File: src/rtl/mem_arbiter.sv
// Arbitrates a fetch port and a data port onto one memory bus; data wins by default.
// Optional macro MEM_ARBITER_FAIRNESS_EN: fetch wins after STARVE_LIMIT data grants in a row.
module mem_arbiter #(
    parameter int unsigned ADDR_W       = 32,
    parameter int unsigned DATA_W       = 32,
    parameter int unsigned TIMEOUT      = 16,
    parameter int unsigned STARVE_LIMIT = 4
) (
    input  logic              clk,
    input  logic              reset,
    input  logic              if_req,
    input  logic [ADDR_W-1:0] if_addr,
    output logic              if_gnt,
    output logic              if_rvalid,
    output logic [DATA_W-1:0] if_rdata,
    input  logic              d_req,
    input  logic              d_we,
    input  logic [ADDR_W-1:0] d_addr,
    input  logic [DATA_W-1:0] d_wdata,
    output logic              d_gnt,
    output logic              d_rvalid,
    output logic [DATA_W-1:0] d_rdata,
    output logic              mem_en,
    output logic              mem_we,
    output logic [ADDR_W-1:0] mem_addr,
    output logic [DATA_W-1:0] mem_wdata,
    input  logic [DATA_W-1:0] mem_rdata,
    input  logic              mem_ready,
    output logic              err
);

    if (TIMEOUT < 2 || TIMEOUT > 255) begin : g_bad_timeout
        $error("mem_arbiter: TIMEOUT must be in 2..255");
    end
    if (STARVE_LIMIT < 1 || STARVE_LIMIT > 15) begin : g_bad_starve
        $error("mem_arbiter: STARVE_LIMIT must be in 1..15");
    end

    typedef enum logic [1:0] {StIdle, StBusyIf, StBusyD} state_t;

    state_t            state_q, state_d;
    logic [7:0]        wait_q, wait_d;
    logic              pick_if;
    logic              if_gnt_d, if_rvalid_d, d_gnt_d, d_rvalid_d, mem_en_d, mem_we_d, err_d;
    logic [DATA_W-1:0] if_rdata_d, d_rdata_d, mem_wdata_d;
    logic [ADDR_W-1:0] mem_addr_d;

`ifdef MEM_ARBITER_FAIRNESS_EN
    logic [3:0] streak_q, streak_d;

    assign pick_if = if_req && (!d_req || streak_q == 4'(STARVE_LIMIT));

    always_ff @(posedge clk) begin
        if (reset) begin
            streak_q <= '0;
        end else begin
            streak_q <= streak_d;
        end
    end
`else
    assign pick_if = if_req && !d_req;
`endif

    always_comb begin
        state_d     = state_q;
        wait_d      = wait_q;
        if_gnt_d    = 1'b0;
        d_gnt_d     = 1'b0;
        mem_en_d    = 1'b0;
        if_rvalid_d = 1'b0;
        d_rvalid_d  = 1'b0;
        err_d       = 1'b0;
        mem_we_d    = mem_we;
        mem_addr_d  = mem_addr;
        mem_wdata_d = mem_wdata;
        if_rdata_d  = if_rdata;
        d_rdata_d   = d_rdata;
`ifdef MEM_ARBITER_FAIRNESS_EN
        streak_d    = streak_q;
`endif

        unique case (state_q)
            StIdle: begin
                if (pick_if) begin
                    if_gnt_d    = 1'b1;
                    mem_en_d    = 1'b1;
                    mem_we_d    = 1'b0;
                    mem_addr_d  = if_addr;
                    mem_wdata_d = '0;
                    wait_d      = '0;
                    state_d     = StBusyIf;
`ifdef MEM_ARBITER_FAIRNESS_EN
                    streak_d    = '0;
`endif
                end else if (d_req) begin
                    d_gnt_d     = 1'b1;
                    mem_en_d    = 1'b1;
                    mem_we_d    = d_we;
                    mem_addr_d  = d_addr;
                    mem_wdata_d = d_wdata;
                    wait_d      = '0;
                    state_d     = StBusyD;
`ifdef MEM_ARBITER_FAIRNESS_EN
                    // Only data grants that made a waiting fetch wait extend the streak.
                    streak_d    = if_req ? streak_q + 4'd1 : '0;
`endif
                end else begin
`ifdef MEM_ARBITER_FAIRNESS_EN
                    streak_d    = '0;
`endif
                end
            end
            StBusyIf, StBusyD: begin
                if (mem_ready) begin
                    state_d = StIdle;
                    if (state_q == StBusyIf) begin
                        if_rvalid_d = 1'b1;
                        if_rdata_d  = mem_rdata;
                    end else begin
                        d_rvalid_d = 1'b1;
                        d_rdata_d  = mem_we ? '0 : mem_rdata;
                    end
                end else if (wait_q == 8'(TIMEOUT)) begin
                    state_d = StIdle;
                    err_d   = 1'b1;
                    if (state_q == StBusyIf) begin
                        if_rvalid_d = 1'b1;
                        if_rdata_d  = '0;
                    end else begin
                        d_rvalid_d = 1'b1;
                        d_rdata_d  = '0;
                    end
                end else begin
                    wait_d = wait_q + 8'd1;
                end
            end
            default: state_d = StIdle;
        endcase
    end

    always_ff @(posedge clk) begin
        if (reset) begin
            state_q   <= StIdle;
            wait_q    <= '0;
            if_gnt    <= 1'b0;
            if_rvalid <= 1'b0;
            if_rdata  <= '0;
            d_gnt     <= 1'b0;
            d_rvalid  <= 1'b0;
            d_rdata   <= '0;
            mem_en    <= 1'b0;
            mem_we    <= 1'b0;
            mem_addr  <= '0;
            mem_wdata <= '0;
            err       <= 1'b0;
        end else begin
            state_q   <= state_d;
            wait_q    <= wait_d;
            if_gnt    <= if_gnt_d;
            if_rvalid <= if_rvalid_d;
            if_rdata  <= if_rdata_d;
            d_gnt     <= d_gnt_d;
            d_rvalid  <= d_rvalid_d;
            d_rdata   <= d_rdata_d;
            mem_en    <= mem_en_d;
            mem_we    <= mem_we_d;
            mem_addr  <= mem_addr_d;
            mem_wdata <= mem_wdata_d;
            err       <= err_d;
        end
    end

endmodule

File: config.mk
export PLATFORM = asap7
export DESIGN_NAME = mem_arbiter
export DESIGN_NICKNAME = d
export VERILOG_FILES = /design/src/rtl/mem_arbiter.sv
export SDC_FILE = /design/constraint.sdc
export NUM_CORES = 1
export LEC_CHECK = 0
export BUFFER_PORTS_ARGS = -buffer_cell BUFx2_ASAP7_75t_R
export CAP_MARGIN = 40
export CORE_MARGIN = 2
export CORE_UTILIZATION = 40
export CORNER = BC
export DETAILED_ROUTE_END_ITERATION = 12
export PLACE_DENSITY = 0.68
export SETUP_SLACK_MARGIN = 30.0
export SYNTH_ARGS = -nofsm -noshare
export SYNTH_HDL_FRONTEND = slang
export SYNTH_SLANG_ARGS = --single-unit
File: constraint.sdc
# times in ps, capacitances in fF
create_clock -name clk -period 185 [get_ports clk]
set_input_delay 9.25 -clock clk [delete_from_list [all_inputs] [get_ports clk]]
set_output_delay 9.25 -clock clk [all_outputs]
set_load 2 [all_outputs]
Word-level counts from Yosys, hierarchy flattened
Index checks and enable logic that the tools add are counted.
{"block": "totals", "word_cells": 75, "input_bits": 134, "out_inout_bits": 135, "register_bits": 145}
{"block": "op_classes", "reduce_logical": 16, "eq_ne": 7, "n_mux": 35, "bitwise": 3, "n_addsub": 1}
{"op": "32-bit 2-to-1 mux", "count": 13}
{"op": "8-bit 2-to-1 mux", "count": 4}
{"op": "8-bit one-hot mux with 2 select lines", "count": 1}
{"op": "1-bit 2-to-1 mux", "count": 12}
{"op": "8-bit by 1-bit adder with 8-bit output, second input constant", "count": 1}
{"op": "8-bit by 5-bit == test with 1-bit output, second input constant", "count": 1}
{"op": "2-bit 2-to-1 mux", "count": 4}
{"op": "3-bit != test, second input constant", "count": 2}
{"op": "3-bit AND reduction", "count": 2}
{"op": "2-bit nonzero test", "count": 3}
{"op": "2-bit OR reduction", "count": 3}
{"op": "3-bit OR reduction", "count": 2}
{"op": "2-bit != test, second input constant", "count": 2}
{"op": "2-bit one-hot mux with 2 select lines", "count": 1}
{"op": "2-bit AND reduction", "count": 2}
{"op": "4-bit AND reduction", "count": 1}
{"op": "1-bit NOT", "count": 3}
{"op": "2-bit by 1-bit == test with 1-bit output, second input constant", "count": 1}
{"op": "2-bit == test, second input constant", "count": 1}
{"op": "2-bit logical NOT", "count": 1}
{"op": "1-bit logical AND", "count": 1}
{"op": "1-bit logical NOT", "count": 1}

Logic depth before layout (Yosys ltp)
Gate-level depths: netlist (run 1).
{"block": "depth", "depth_word": 4, "mapped_depth": 8, "depth_no_buf": 5}

Worst setup path after synthesis (run 1)
No wires, ideal clock.
{"block": "synth_timing", "kind": "register to register", "start": "reg wait_q[0]", "end": "reg d_rdata[10]", "stages_incl_launch_ff": 9, "arrival_ps": 197.1, "setup_slack_ps": -27.4, "path_buffers": 3, "cell_sequence": "DFFHQNx1 BUFx6f AND4x1 AND5x2 OA211x2 BUFx6f AND2x4 BUFx6f AO32x2"}
{"block": "synth_between", "elab_chain_len": 3}
{"item": "from (decl)", "line": "42", "text": "logic [7:0] wait_q, wait_d;"}
{"item": "from (signal assigned)", "line": "158", "text": "wait_q <= wait_d;"}
{"item": "8-bit by 5-bit == test with 1-bit output", "line": "123", "text": "end else if (wait_q == 8'(TIMEOUT)) begin"}
{"item": "2-bit nonzero test (no line)"}
{"item": "3-bit AND reduction (no line)"}
{"item": "to (signal assigned)", "line": "164", "text": "d_rdata <= d_rdata_d;"}
{"item": "to (decl)", "line": "22", "text": "output logic [DATA_W-1:0] d_rdata,"}
Every way passes these cells.
A chain may end at the register's enable or synchronous reset.

Worst setup path in the final report (run 1)
{"block": "layout_timing", "start": "reg wait_q[7]", "end": "reg if_rdata[14]"}
{"block": "layout_between", "elab_chain_len": 3}
{"item": "8-bit by 5-bit == test with 1-bit output", "line": "123"}
{"item": "2-bit nonzero test (no line)"}
{"item": "3-bit AND reduction (no line)"}
{"item": "to (signal assigned)", "line": "161", "text": "if_rdata <= if_rdata_d;"}
{"item": "to (decl)", "line": "15", "text": "output logic [DATA_W-1:0] if_rdata,"}
Every way passes these cells.

==> results of run 1 <==
[repair_timing]
item                                    in CTS  in global routing
endpoints found under the setup margin     139                140
endpoints found under the hold margin      143                 57
pin swaps                                   36                 19
hold buffers                               223                125
setup buffers                               12                  5
gates cloned                                17                  3
resized for setup                           47                 19
[path summary, 6_finish.rpt]
kind	start	end	slack (ps)
worst min-delay path	if_addr[15]	mem_addr[15]$_SDFFE_PP0P_	3
worst min register to register	mem_addr[30]$_SDFFE_PP0P_	mem_addr[30]$_SDFFE_PP0P_	42
worst max-delay path	wait_q[7]$_SDFFE_PP0P_	if_rdata[14]$_SDFFE_PP0P_	-0.7
worst max register to register	wait_q[7]$_SDFFE_PP0P_	if_rdata[14]$_SDFFE_PP0P_	-0.7
[flip-flops by register name, summed over array words and instances (netlist names), 2 cells and up]
signal	count
state_q	2
mem_addr	32
wait_q	8
d_rdata	32
mem_wdata	32
if_rdata	32
[worst max-delay path: cells and delay by family, from the launching register on]
family	cells	cell delay [ps]
flip-flops	1	39
AND/OR/NAND/NOR	3	61
AO/OA/AOI/OAI	2	53
buffers and inverters	1	25
[stage by stage]
step                      hold slack (ps)   util  setup slack (ps)  cells
after floorplan                      11.9      -             -21.3    700
after global placement               23.6  0.527              2.87   1052
after detailed placement             23.8  0.527             0.864   1052
after CTS                           -26.6  0.659              2.51   1335
after global routing                0.192  0.708             -4.16   1468
final                                2.64  0.708            -0.661   1468
[area by class of cell]
cell class,instances,area [sq um],share of cell area
inverter,147,6.44,0.0419
clock inverter,1,0.0729,0.000474
clock buffer,30,6.82,0.0444
timing repair buffer,689,55.2,0.359
tap,108,3.15,0.0205
sequential,145,42.3,0.275
multi-input combinational,348,39.8,0.259
[cells in the mapped netlist, drive strengths merged]
| cell | instances | area, sq um |
|---|---|---|
| AO32 | 65 | 8.02 |
| OR5 | 1 | 0.117 |
| AO21 | 37 | 3.24 |
| OR4 | 3 | 0.306 |
| AOI21 | 6 | 0.700 |
| DFFHQN | 145 | 42.3 |
| AND5 | 1 | 0.292 |
| XNOR2 | 1 | 0.160 |
| OR3 | 6 | 0.539 |
| OA21 | 34 | 3.47 |
| OR2 | 3 | 0.292 |
| BUF | 62 | 5.04 |
| XOR2 | 1 | 0.160 |
| AND3 | 34 | 2.97 |
| NOR2 | 33 | 2.89 |
| AOI211 | 2 | 0.350 |
| NAND2 | 36 | 3.15 |
| OAI21 | 6 | 0.700 |
| AND4 | 36 | 3.67 |
| OAI22 | 1 | 0.146 |
| OA211 | 34 | 3.97 |
| INV | 147 | 6.43 |
| AOI221 | 1 | 0.204 |
| AND2 | 5 | 0.496 |
[cell families after synthesis]
kind of cell           Yosys count  synth area share
AO/OA/AOI/OAI                  186             0.232
AND/OR/NAND/NOR                158             0.164
flip-flops                     145             0.472
XOR/XNOR                         2           0.00358
buffers and inverters          209             0.128
[report_power, final]
group	total [uW]	switching [uW]	internal (uW)
clock	1540	488	1050
combinational	810	353	456
sequential	1320	46.0	1270
total	3660	888	2770
[cell usage in the layout, fill, tap and decap left out, types with 6 or more instances in the layout]
cell and instances:
OA211x2_ASAP7_75t_R 34, BUFx6f_ASAP7_75t_R 20, OAI21x1_ASAP7_75t_R 6, BUFx10_ASAP7_75t_R 16
DFFHQNx1_ASAP7_75t_R 143, OA21x2_ASAP7_75t_R 34, AO32x2_ASAP7_75t_R 30, AND3x1_ASAP7_75t_R 33
BUFx2_ASAP7_75t_R 616, NAND2x1_ASAP7_75t_R 11, AO21x1_ASAP7_75t_R 37, NAND2x2_ASAP7_75t_R 25
NOR2x2_ASAP7_75t_R 32, AO32x1_ASAP7_75t_R 35, AOI21x1_ASAP7_75t_R 6, BUFx3_ASAP7_75t_R 38
INVx1_ASAP7_75t_R 146, BUFx12f_ASAP7_75t_R 9, AND4x1_ASAP7_75t_R 36, BUFx12_ASAP7_75t_R 6
[routing by layer]
layer / vias to the layer above / GRT usage
M2: 5008 / 0.202
M4: 172 / 0.0751
M7: - / 0
M3: 1021 / 0.178
M1: 3678 / -
M5: 2 / 0.0308
M6: 0 / 0
==> metrics.json, run 1 <==
{
  "drcViolationCount": {"value": 0},
  "wl_m3": {"value": 1560, "unit": "um"},
  "min_period_over_period": {"value": 1.00},
  "route.layer.m2.wl": {"value": 1090, "unit": "um"},
  "signal_arrival_time_at_the_worst_endpoint": {"value": 242, "unit": "ps"},
  "cp_cell_sequence": {"value": "AND4x1, AND5x2, OA211x2, BUFx6f, NOR2x2, OA21x2"},
  "postPlaceCellArea": {"value": 114, "unit": "sq um"},
  "setup-tns-final": {"value": -3.96, "unit": "ps"},
  "final_antenna_net_count": {"value": 0},
  "clockBufferDepth": {"value": 2},
  "route.final.wire_length": {"value": 3490, "unit": "um"},
  "hold-path-cell-count": {"value": 5},
  "ios": {"value": 269},
  "rel_slew_slack": {"value": 0.674},
  "finish.instance_area": {"value": 154, "unit": "sq um"},
  "syn_avg_cell_area": {"value": 0.128, "unit": "sq um"},
  "worstMarginPinSlew": {"value": 104, "unit": "ps"},
  "unrepaired_setup_endpoints_after_global_routing": {"value": "yes"},
  "finalMaxSlewViolations": {"value": 0},
  "floorplan.die.width": {"value": 19.0, "unit": "um"},
  "finish.net_count": {"value": 1482},
  "mappedNetlistArea": {"value": 89.6, "unit": "sq um"},
  "min_path_type": {"value": "in2reg"},
  "grtUsageTotal": {"value": 0.0983},
  "io_buffers": {"value": 268},
  "flip_flop_and_latch_count_after_synthesis": {"value": 145},
  "yosysSeqAreaShare": {"value": 0.472},
  "clock-root-buffer": {"value": "BUFx4_ASAP7_75t_R"},
  "irDropWorstVdd": {"value": 9560, "unit": "uV"},
  "grt_start_max_net_pins": {"value": 56},
  "antenna_cells_inserted": {"value": 0},
  "initialDrtViolationCount": {"value": 293},
  "drive_above_1_share": {"value": 0.657},
  "p_per_area": {"value": 23800, "unit": "mW/mm^2"},
  "syn2layout_area_growth": {"value": 71.6, "unit": "%"},
  "via_per_inst": {"value": 6.73},
  "static-leakage-power": {"value": 0.101, "unit": "uW"},
  "worstPathMaxFanout": {"value": 7},
  "total_number_of_vias": {"value": 9881},
  "avgRoutedWirePerCell": {"value": 2.38, "unit": "um"},
  "timing.final.hold_violations": {"value": 0},
  "detailed_place_hpwl": {"value": 1940, "unit": "um"},
  "cpMaxStageDelayCell": {"value": "DFFHQNx1_ASAP7_75t_R"},
  "insertion_delay": {"value": 61, "unit": "ps"},
  "worst_setup_path_start_kind": {"value": "flip-flop"},
  "fp-row-count": {"value": 54},
  "fp.coreArea": {"value": 217, "unit": "sq um"},
  "reg2reg_depth": {"value": 6},
  "globalplace.congestion": {"value": 0.582},
  "total_power": {"value": 3660, "unit": "uW"},
  "number_of_buffers_created_by_cts": {"value": 17},
  "run_status": {"value": "finished with violations"},
  "postLayoutSetupSlackWorst": {"value": -0.661, "unit": "ps"},
  "drt_pre_antenna_iters": {"value": 4},
  "wire_length_of_the_first_global_routing_pass": {"value": 4580, "unit": "um"},
  "start_util": {"value": 0.412},
  "routed_wire_length_on_m4": {"value": 666, "unit": "um"},
  "grt.overflow.total": {"value": 0},
  "die_h": {"value": 19.0, "unit": "um"},
  "finalSetupViolations": {"value": 12},
  "yosys_warnings": {"value": 1},
  "minimum_clock_period_after_layout": {"value": 186, "unit": "ps"},
  "timing.setup.critical_path_class": {"value": "reg2reg"},
  "fillerInstances": {"value": 855},
  "yosysUniqueCellTypes": {"value": 31},
  "fin_skew": {"value": 3.53, "unit": "ps"},
  "tritoncts": {"value": "done"},
  "mappedNetlistNets": {"value": 834},
  "violated_checks": {"value": "negative setup slack"},
  "fp.dieArea": {"value": 360, "unit": "sq um"},
  "path_clk_slew": {"value": 12, "unit": "ps"},
  "worstSetupEndpointType": {"value": "flip-flop"},
  "slowest_delay": {"value": 39, "unit": "ps"},
  "max-cap-violations": {"value": 0},
  "critical_path_data_required_time": {"value": 242, "unit": "ps"},
  "grt_pass1_vias": {"value": 8339},
  "maxClockFrequency": {"value": 5390, "unit": "MHz"},
  "clock_sinks": {"value": 145},
  "cts_max_level": {"value": 4},
  "post_synth_inst_count": {"value": 700}
}
(Power assumes the default switching activity.)
==> run 2, diff against run 1 <==
--- a/config.mk
+++ b/config.mk
@@ -8,10 +8,10 @@
 export BUFFER_PORTS_ARGS = -buffer_cell BUFx2_ASAP7_75t_R
 export CAP_MARGIN = 40
 export CORE_MARGIN = 2
-export CORE_UTILIZATION = 40
+export CORE_UTILIZATION = 46
 export CORNER = BC
 export DETAILED_ROUTE_END_ITERATION = 12
-export PLACE_DENSITY = 0.68
+export PLACE_DENSITY = 0.77
 export SETUP_SLACK_MARGIN = 30.0
 export SYNTH_ARGS = -nofsm -noshare
 export SYNTH_HDL_FRONTEND = slang
==> run 2 against run 1 <==
The flow now finishes without violations. Non-clock buffer count shrank 1. First-iteration DRC count shrank 12%. Register-to-register slack about the same. Critical path type unchanged. Largest cell class unchanged. Cell area decreased by 0.74%. Setup slack better by 1.1 ps. Sequential share of layout area is 0.20 points higher. Combinational power decreased by 2%. Largest power group unchanged. Maximum frequency grew 0.62%.
==> metrics.json, run 2 (synthesis results as in run 1) <==
{
  "run_status": {"value": "complete, no violations"},
  "number_of_buffers_created_by_cts": {"value": 17, "change": "unchanged"},
  "maxClockFrequency": {"value": 5420, "unit": "MHz", "change": "+0.62%"},
  "signal_arrival_time_at_the_worst_endpoint": {"value": 243, "unit": "ps", "change": "about the same"},
  "wire_length_of_the_first_global_routing_pass": {"value": 4540, "unit": "um", "change": "-0.92%"},
  "timing.setup.critical_path_class": {"value": "reg2reg"},
  "timing.final.hold_violations": {"value": 0, "change": "unchanged"},
  "antenna_cells_inserted": {"value": 0, "change": "unchanged"},
  "cp_num_cells": {"value": 6, "change": "unchanged"},
  "worst_reg2reg_path_startpoint": {"value": "wait_q[2]$_SDFFE_PP0P_"},
  "fillerInstances": {"value": 705, "change": "-18%"},
  "irDropWorstVdd": {"value": 10800, "unit": "uV", "change": "+13%"},
  "tritoncts": {"value": "done"},
  "p_switching": {"value": 917, "unit": "uW", "change": "+3.2%"},
  "floorplan.die.width": {"value": 18.0, "unit": "um", "change": "-5.3%"},
  "drt_pre_antenna_iters": {"value": 4, "change": "unchanged"},
  "holdCritStartpoint": {"value": "if_addr[16]"},
  "fp-row-count": {"value": 51, "change": "-5.6%"},
  "start_util": {"value": 0.469, "change": "+0.0565"},
  "critical_path.startpoint": {"value": "wait_q[2]$_SDFFE_PP0P_"},
  "critical_path_data_required_time": {"value": 243, "unit": "ps", "change": "+2 ps"},
  "postLayoutSetupSlackWorst": {"value": 0.474, "unit": "ps", "change": "+1.14 ps"},
  "syn2layout_area_growth": {"value": 70.3, "unit": "%"},
  "fp.dieArea": {"value": 322, "unit": "sq um", "change": "-10%"},
  "combPwrFrac": {"value": 0.217, "change": "-0.004"},
  "path_clk_slew": {"value": 12, "unit": "ps", "change": "about the same"},
  "avgRoutedWirePerCell": {"value": 2.43, "unit": "um", "change": "+2.1%"},
  "final_antenna_net_count": {"value": 0, "change": "unchanged"},
  "total_power": {"value": 3660, "unit": "uW", "change": "about the same"},
  "minimum_clock_period_after_layout": {"value": 185, "unit": "ps", "change": "-1.14 ps"},
  "layout.cells.most_common": {"value": "BUFx2_ASAP7_75t_R"},
  "grt_start_max_net_pins": {"value": 65, "change": "+16%"},
  "rel_slew_slack": {"value": 0.681, "change": "+0.00756"},
  "cpMaxStageDelayCell": {"value": "DFFHQNx1_ASAP7_75t_R"},
  "worst_setup_path_start_kind": {"value": "flip-flop"},
  "clockBufferDepth": {"value": 2, "change": "unchanged"},
  "fp.coreArea": {"value": 191, "unit": "sq um", "change": "-12%"},
  "die_h": {"value": 18.0, "unit": "um", "change": "-5.3%"},
  "detailed_place_hpwl": {"value": 1870, "unit": "um", "change": "-3.6%"},
  "dpl_worst_slack": {"value": -2.42, "unit": "ps", "change": "-3.28 ps"},
  "globalplace.congestion": {"value": 0.586, "change": "+0.60%"},
  "min_path_type": {"value": "in2reg"},
  "grt_pass1_vias": {"value": 8471, "change": "+1.6%"},
  "route.final.wire_length": {"value": 3550, "unit": "um", "change": "+1.6%"},
  "hold-path-cell-count": {"value": 5, "change": "unchanged"},
  "fin_skew": {"value": 2.85, "unit": "ps", "change": "-0.679 ps"},
  "clock-root-buffer": {"value": "BUFx4_ASAP7_75t_R"},
  "p_per_area": {"value": 24000, "unit": "mW/mm^2", "change": "+0.72%"},
  "clock_sinks": {"value": 145, "change": "unchanged"},
  "cts_max_level": {"value": 4, "change": "unchanged"},
  "finish.net_count": {"value": 1481, "change": "-0.067%"},
  "grt.overflow.total": {"value": 0, "change": "unchanged"},
  "slowest_delay": {"value": 39, "unit": "ps", "change": "about the same"},
  "finalSetupViolations": {"value": 0, "change": "-12"},
  "switching_share": {"value": 0.250, "change": "+0.00789"},
  "sequential_fraction_of_design_power": {"value": 0.361, "change": "+0.002"},
  "total_number_of_vias": {"value": 9853, "change": "-0.28%"},
  "reg2reg_depth": {"value": 6, "change": "unchanged"},
  "finalMaxSlewViolations": {"value": 0, "change": "unchanged"},
  "worstSetupEndpointType": {"value": "flip-flop"},
  "p_int": {"value": 2740, "unit": "uW", "change": "-1.1%"},
  "ios": {"value": 269, "change": "unchanged"},
  "drcViolationCount": {"value": 0, "change": "unchanged"},
  "max-cap-violations": {"value": 0, "change": "unchanged"},
  "cp_cell_sequence": {"value": "AND4x1, AND5x2, OR2x2, AOI21x1, BUFx3, AO32x2"},
  "insertion_delay": {"value": 61, "unit": "ps", "change": "about the same"},
  "worstMarginPinSlew": {"value": 102, "unit": "ps", "change": "-2.42 ps"},
  "unrepaired_setup_endpoints_after_global_routing": {"value": "yes"},
  "layout_common_cells": {"value": "BUFx2_ASAP7_75t_R, INVx1_ASAP7_75t_R, DFFHQNx1_ASAP7_75t_R"},
  "power.share.clock": {"value": 0.422, "change": "+0.003"},
  "grtUsageTotal": {"value": 0.109, "change": "+0.0111"},
  "io_buffers": {"value": 268, "change": "unchanged"},
  "critPathBufInv": {"value": 1, "change": "unchanged"},
  "min_period_over_period": {"value": 0.997, "change": "-0.00614"},
  "via_per_inst": {"value": 6.74, "change": "+0.13%"},
  "worstPathMaxFanout": {"value": 5, "change": "-2"},
  "worst_path_dominant_cell_family": {"value": "simple AND/OR/NAND/NOR gates"},
  "initialDrtViolationCount": {"value": 258, "change": "-12%"},
  "static-leakage-power": {"value": 0.0992, "unit": "uW", "change": "-1.7%"},
  "drive_above_1_share": {"value": 0.658, "change": "+0.00147"}
}
[run 2: changes by cell type in the layout (fill, tap and decap cells not counted), moves of 4 or more]
cell,previous run,this run
NAND2x1_ASAP7_75t_R,11,4
NAND2x2_ASAP7_75t_R,25,32
BUFx6f_ASAP7_75t_R,20,25
BUFx12f_ASAP7_75t_R,9,5
[run 2: what timing repair did]
action | CTS | global route
pin swaps | 31 | 40
endpoints found under the hold margin | 143 | 54
hold buffers | 224 | 122
setup buffers | 12 | 5
gates cloned | 15 | 5
setup endpoints to repair | 140 | 138
gates resized for setup | 48 | 24
[run 2: worst paths after layout]
check	to	slack, ps
min reg2reg	mem_addr[30]$_SDFFE_PP0P_	43
max	d_rdata[3]$_SDFFE_PP0P_	0.5
max reg2reg	d_rdata[3]$_SDFFE_PP0P_	0.5
min	mem_addr[16]$_SDFFE_PP0P_	3
[run 2: per-layer routing]
| metal | vias up | track usage | routed length [um] |
|---|---|---|---|
| M7 | - | 0 | 0 |
| M6 | 0 | 0 | 0 |
| M5 | 0 | 0.0446 | 221 |
| M4 | 212 | 0.0557 | 494 |
| M3 | 950 | 0.222 | 1810 |
| M2 | 5013 | 0.213 | 1030 |
| M1 | 3678 | - | - |
[run 2: through the flow]
| step | TNS [ps] | area (sq um) | utilization | instances | hold WS (ps) |
|---|---|---|---|---|---|
| 6_report | 0 | 153 | 0.799 | 1462 | 3.20 |
| 5_1_grt | -28.0 | 153 | 0.799 | 1462 | 0.620 |
| 4_1_cts | 0 | 142 | 0.742 | 1330 | -26.1 |
| 3_5_place_dp | -37.2 | 114 | 0.597 | 1047 | 23.9 |
| 3_3_place_gp | 0 | 114 | 0.597 | 1047 | 23.6 |
| 2_1_floorplan | -988 | 94.6 | - | 700 | 11.9 |
[run 2: area by class of cell]
type	count	area, sq um	area share
timing repair buffer	688	53.7	0.352
sequential	145	42.3	0.277
multi-input combinational	348	40.0	0.262
clock buffer	28	6.59	0.0432
inverter	147	6.44	0.0422
tap	102	2.97	0.0195
clock inverter	4	0.598	0.00392
[run 2: worst reg2reg max path, delay by kind of cell (launching register included)]
| family | cells | stage delay [ps] |
|---|---|---|
| AOI/OAI and AO/OA | 2 | 46 |
| buffers and inverters | 1 | 23 |
| DFF | 1 | 39 |
| and+or+nand+nor | 3 | 73 |
[run 2: power groups by stage]
stage          clock network [uW]  logic (uW)  registers, uW
3_3_place_gp                    0         500           1350
3_5_place_dp                    0         503           1350
4_1_cts                      1540         671           1320
5_1_grt                      1590         815           1320
6_report                     1550         794           1320
2_1_floorplan                   0         367           1350
==> run 3, diff against run 2 <==
--- a/config.mk
+++ b/config.mk
@@ -7,11 +7,13 @@
 export LEC_CHECK = 0
 export BUFFER_PORTS_ARGS = -buffer_cell BUFx2_ASAP7_75t_R
 export CAP_MARGIN = 40
+export CELL_PAD_IN_SITES_DETAIL_PLACEMENT = 0
+export CELL_PAD_IN_SITES_GLOBAL_PLACEMENT = 1
 export CORE_MARGIN = 2
-export CORE_UTILIZATION = 46
+export CORE_UTILIZATION = 34
 export CORNER = BC
 export DETAILED_ROUTE_END_ITERATION = 12
-export PLACE_DENSITY = 0.77
+export PLACE_DENSITY = 0.75
 export SETUP_SLACK_MARGIN = 30.0
 export SYNTH_ARGS = -nofsm -noshare
 export SYNTH_HDL_FRONTEND = slang
==> run 3 against run 2 <==
Critical path depth is the same. Non-clock buffer count grew 16. Cell area grew 0.94%. Sequential share of layout area shrank 0.24 points. Register-to-register slack gained 4 ps. Core utilization shrank 20 points. Routed wire length shrank 10%. Via count shrank 3.9%. Largest power group is now registers. Critical path type unchanged.
==> metrics.json, run 3 (synthesis results as in run 1) <==
{
  "worstSetupEndpointType": {"value": "flip-flop"},
  "instances_no_fill": {"value": 1495, "change": "+2.3%"},
  "worstMarginPinSlew": {"value": 102, "unit": "ps", "change": "+0.292 ps"},
  "via_per_inst": {"value": 6.33, "change": "-6.0%"},
  "min_path_type": {"value": "in2reg"},
  "finish.net_count": {"value": 1498, "change": "+1.1%"},
  "irDropWorstVdd": {"value": 10000, "unit": "uV", "change": "-7.6%"},
  "total_power": {"value": 3400, "unit": "uW", "change": "-7.1%"},
  "min_period_over_period": {"value": 0.978, "change": "-0.0191"},
  "dp_cells": {"value": 1070, "change": "+2.2%"},
  "layout_common_cells": {"value": "BUFx2_ASAP7_75t_R, INVx1_ASAP7_75t_R, DFFHQNx1_ASAP7_75t_R"},
  "fin_util": {"value": 0.599, "change": "-0.200"},
  "fp.coreArea": {"value": 257, "unit": "sq um", "change": "+35%"},
  "detailed_place_hpwl": {"value": 2020, "unit": "um", "change": "+7.8%"},
  "io_buffers": {"value": 268, "change": "unchanged"},
  "grt_pass1_vias": {"value": 8054, "change": "-4.9%"},
  "insertion_delay": {"value": 62, "unit": "ps", "change": "about the same"},
  "drt_pre_antenna_iters": {"value": 4, "change": "unchanged"},
  "fillerInstances": {"value": 1201, "change": "+70%"},
  "grtUsageTotal": {"value": 0.0843, "change": "-0.0251"},
  "tritoncts": {"value": "done"},
  "max-cap-violations": {"value": 0, "change": "unchanged"},
  "clock-root-buffer": {"value": "BUFx4_ASAP7_75t_R"},
  "unrepaired_setup_endpoints_after_global_routing": {"value": "yes"},
  "number_of_buffers_created_by_cts": {"value": 17, "change": "unchanged"},
  "layout.cells.most_common": {"value": "BUFx2_ASAP7_75t_R"},
  "fp.dieArea": {"value": 409, "unit": "sq um", "change": "+27%"},
  "globalplace.congestion": {"value": 0.557, "change": "-4.9%"},
  "ios": {"value": 269, "change": "unchanged"},
  "route.final.wire_length": {"value": 3180, "unit": "um", "change": "-10%"},
  "worstPathMaxFanout": {"value": 11, "change": "+6"},
  "initialDrtViolationCount": {"value": 192, "change": "-26%"},
  "syn2layout_area_growth": {"value": 71.9, "unit": "%"},
  "wire_length_of_the_first_global_routing_pass": {"value": 4460, "unit": "um", "change": "-1.8%"},
  "clockBufferDepth": {"value": 2, "change": "unchanged"},
  "worst_setup_path_start_kind": {"value": "flip-flop"},
  "antenna_cells_inserted": {"value": 0, "change": "unchanged"},
  "path_clk_slew": {"value": 13, "unit": "ps", "change": "about the same"},
  "fp-row-count": {"value": 59, "change": "+16%"},
  "fin_skew": {"value": 3.65, "unit": "ps", "change": "+0.794 ps"},
  "avgRoutedWirePerCell": {"value": 2.13, "unit": "um", "change": "-12%"},
  "timing.setup.critical_path_class": {"value": "reg2reg"},
  "final_antenna_net_count": {"value": 0, "change": "unchanged"},
  "critical_path_data_required_time": {"value": 243, "unit": "ps", "change": "about the same"},
  "minimum_clock_period_after_layout": {"value": 181, "unit": "ps", "change": "-3.53 ps"},
  "timing.final.hold_violations": {"value": 0, "change": "unchanged"},
  "clock_sinks": {"value": 145, "change": "unchanged"},
  "grt_start_max_net_pins": {"value": 61, "change": "-6.2%"},
  "die_h": {"value": 20.2, "unit": "um", "change": "+13%"},
  "drive_above_1_share": {"value": 0.665, "change": "+0.00713"},
  "static-leakage-power": {"value": 0.0995, "unit": "uW", "change": "+0.27%"},
  "rel_slew_slack": {"value": 0.681, "change": "-0.000914"},
  "signal_arrival_time_at_the_worst_endpoint": {"value": 239, "unit": "ps", "change": "-4 ps"},
  "grt.overflow.total": {"value": 0, "change": "unchanged"},
  "floorplan.die.width": {"value": 20.2, "unit": "um", "change": "+13%"},
  "finalSetupViolations": {"value": 0, "change": "unchanged"},
  "total_number_of_vias": {"value": 9468, "change": "-3.9%"},
  "cts_max_level": {"value": 4, "change": "unchanged"},
  "p_per_area": {"value": 22100, "unit": "mW/mm^2", "change": "-8.0%"},
  "run_status": {"value": "complete, no violations"},
  "finalMaxSlewViolations": {"value": 0, "change": "unchanged"},
  "drcViolationCount": {"value": 0, "change": "unchanged"},
  "maxClockFrequency": {"value": 5530, "unit": "MHz", "change": "+2.0%"},
  "start_util": {"value": 0.348, "change": "-0.120"},
  "hold_ws": {"value": 1.93, "unit": "ps", "change": "-1.26 ps"}
}
-- run 3: cell count changes in the layout (fill, tap and decap cells not counted), sizes merged --
cell,delta
AND2,+2
BUF,+9
CKINVDC,+1
INV,+6
OAI21,-1
-- run 3: path summary, 6_finish.rpt --
check / cells after the start / slack (ps) / endpoint / startpoint
min reg2reg: 1 / 41 / mem_addr[30]$_SDFFE_PP0P_ / mem_addr[30]$_SDFFE_PP0P_
min: 5 / 2 / d_rdata[22]$_SDFFE_PP0P_ / mem_rdata[22]
max: 6 / 4 / if_rdata[22]$_SDFFE_PP0P_ / wait_q[7]$_SDFFE_PP0P_
max reg2reg: 6 / 4 / if_rdata[22]$_SDFFE_PP0P_ / wait_q[7]$_SDFFE_PP0P_
-- run 3: layout make-up --
| cell class | instances | area [sq um] | area share |
|---|---|---|---|
| multi-input combinational | 349 | 40.1 | 0.260 |
| inverter | 147 | 6.44 | 0.0418 |
| tap | 118 | 3.44 | 0.0223 |
| clock inverter | 11 | 1.50 | 0.00975 |
| timing repair buffer | 704 | 55.7 | 0.361 |
| clock buffer | 21 | 4.55 | 0.0295 |
| sequential | 145 | 42.3 | 0.275 |
-- run 3: what timing repair did --
| item | 4_1_cts | 5_1_grt |
|---|---|---|
| hold endpoints to repair | 144 | 65 |
| setup buffers | 8 | 4 |
| setup endpoints to repair | 139 | 141 |
| hold buffers | 226 | 138 |
| gates cloned | 16 | 1 |
| resized for setup | 54 | 14 |
| pin swaps | 68 | 11 |
-- run 3: worst max-delay path: stages (launching register included) --
cell	delay, ps
DFFHQNx1_ASAP7_75t_R	40
AND4x1_ASAP7_75t_R	24
AND5x2_ASAP7_75t_R	27
OA211x2_ASAP7_75t_R	29
BUFx10_ASAP7_75t_R	25
NOR2x2_ASAP7_75t_R	8
OA21x2_ASAP7_75t_R	17
-- run 3: per-layer routing --
| layer | global-route usage | wire, um |
|---|---|---|
| M2 | 0.176 | 1130 |
| M3 | 0.153 | 1410 |
| M4 | 0.0628 | 493 |
| M5 | 0.0238 | 151 |
| M6 | 0 | 0 |
| M7 | 0 | 0 |
-- run 3: where the power goes --
part           total, uW  switching [uW]  leakage (uW)  internal (uW)
logic                801             341        0.0705            460
clock network       1290             546       0.00524            740
registers           1310            46.1        0.0238           1270
total               3400             933        0.0995           2470
-- run 3: metrics by stage --
stage / cell area [sq um] / setup TNS (ps) / setup WS, ps
6_report: 154 / 0 / 4.01
3_3_place_gp: 116 / 0 / 2.01
2_1_floorplan: 94.6 / -988 / -21.3
5_1_grt: 154 / -0.827 / -0.827
3_5_place_dp: 116 / 0 / 1.09
4_1_cts: 143 / 0 / 3.20
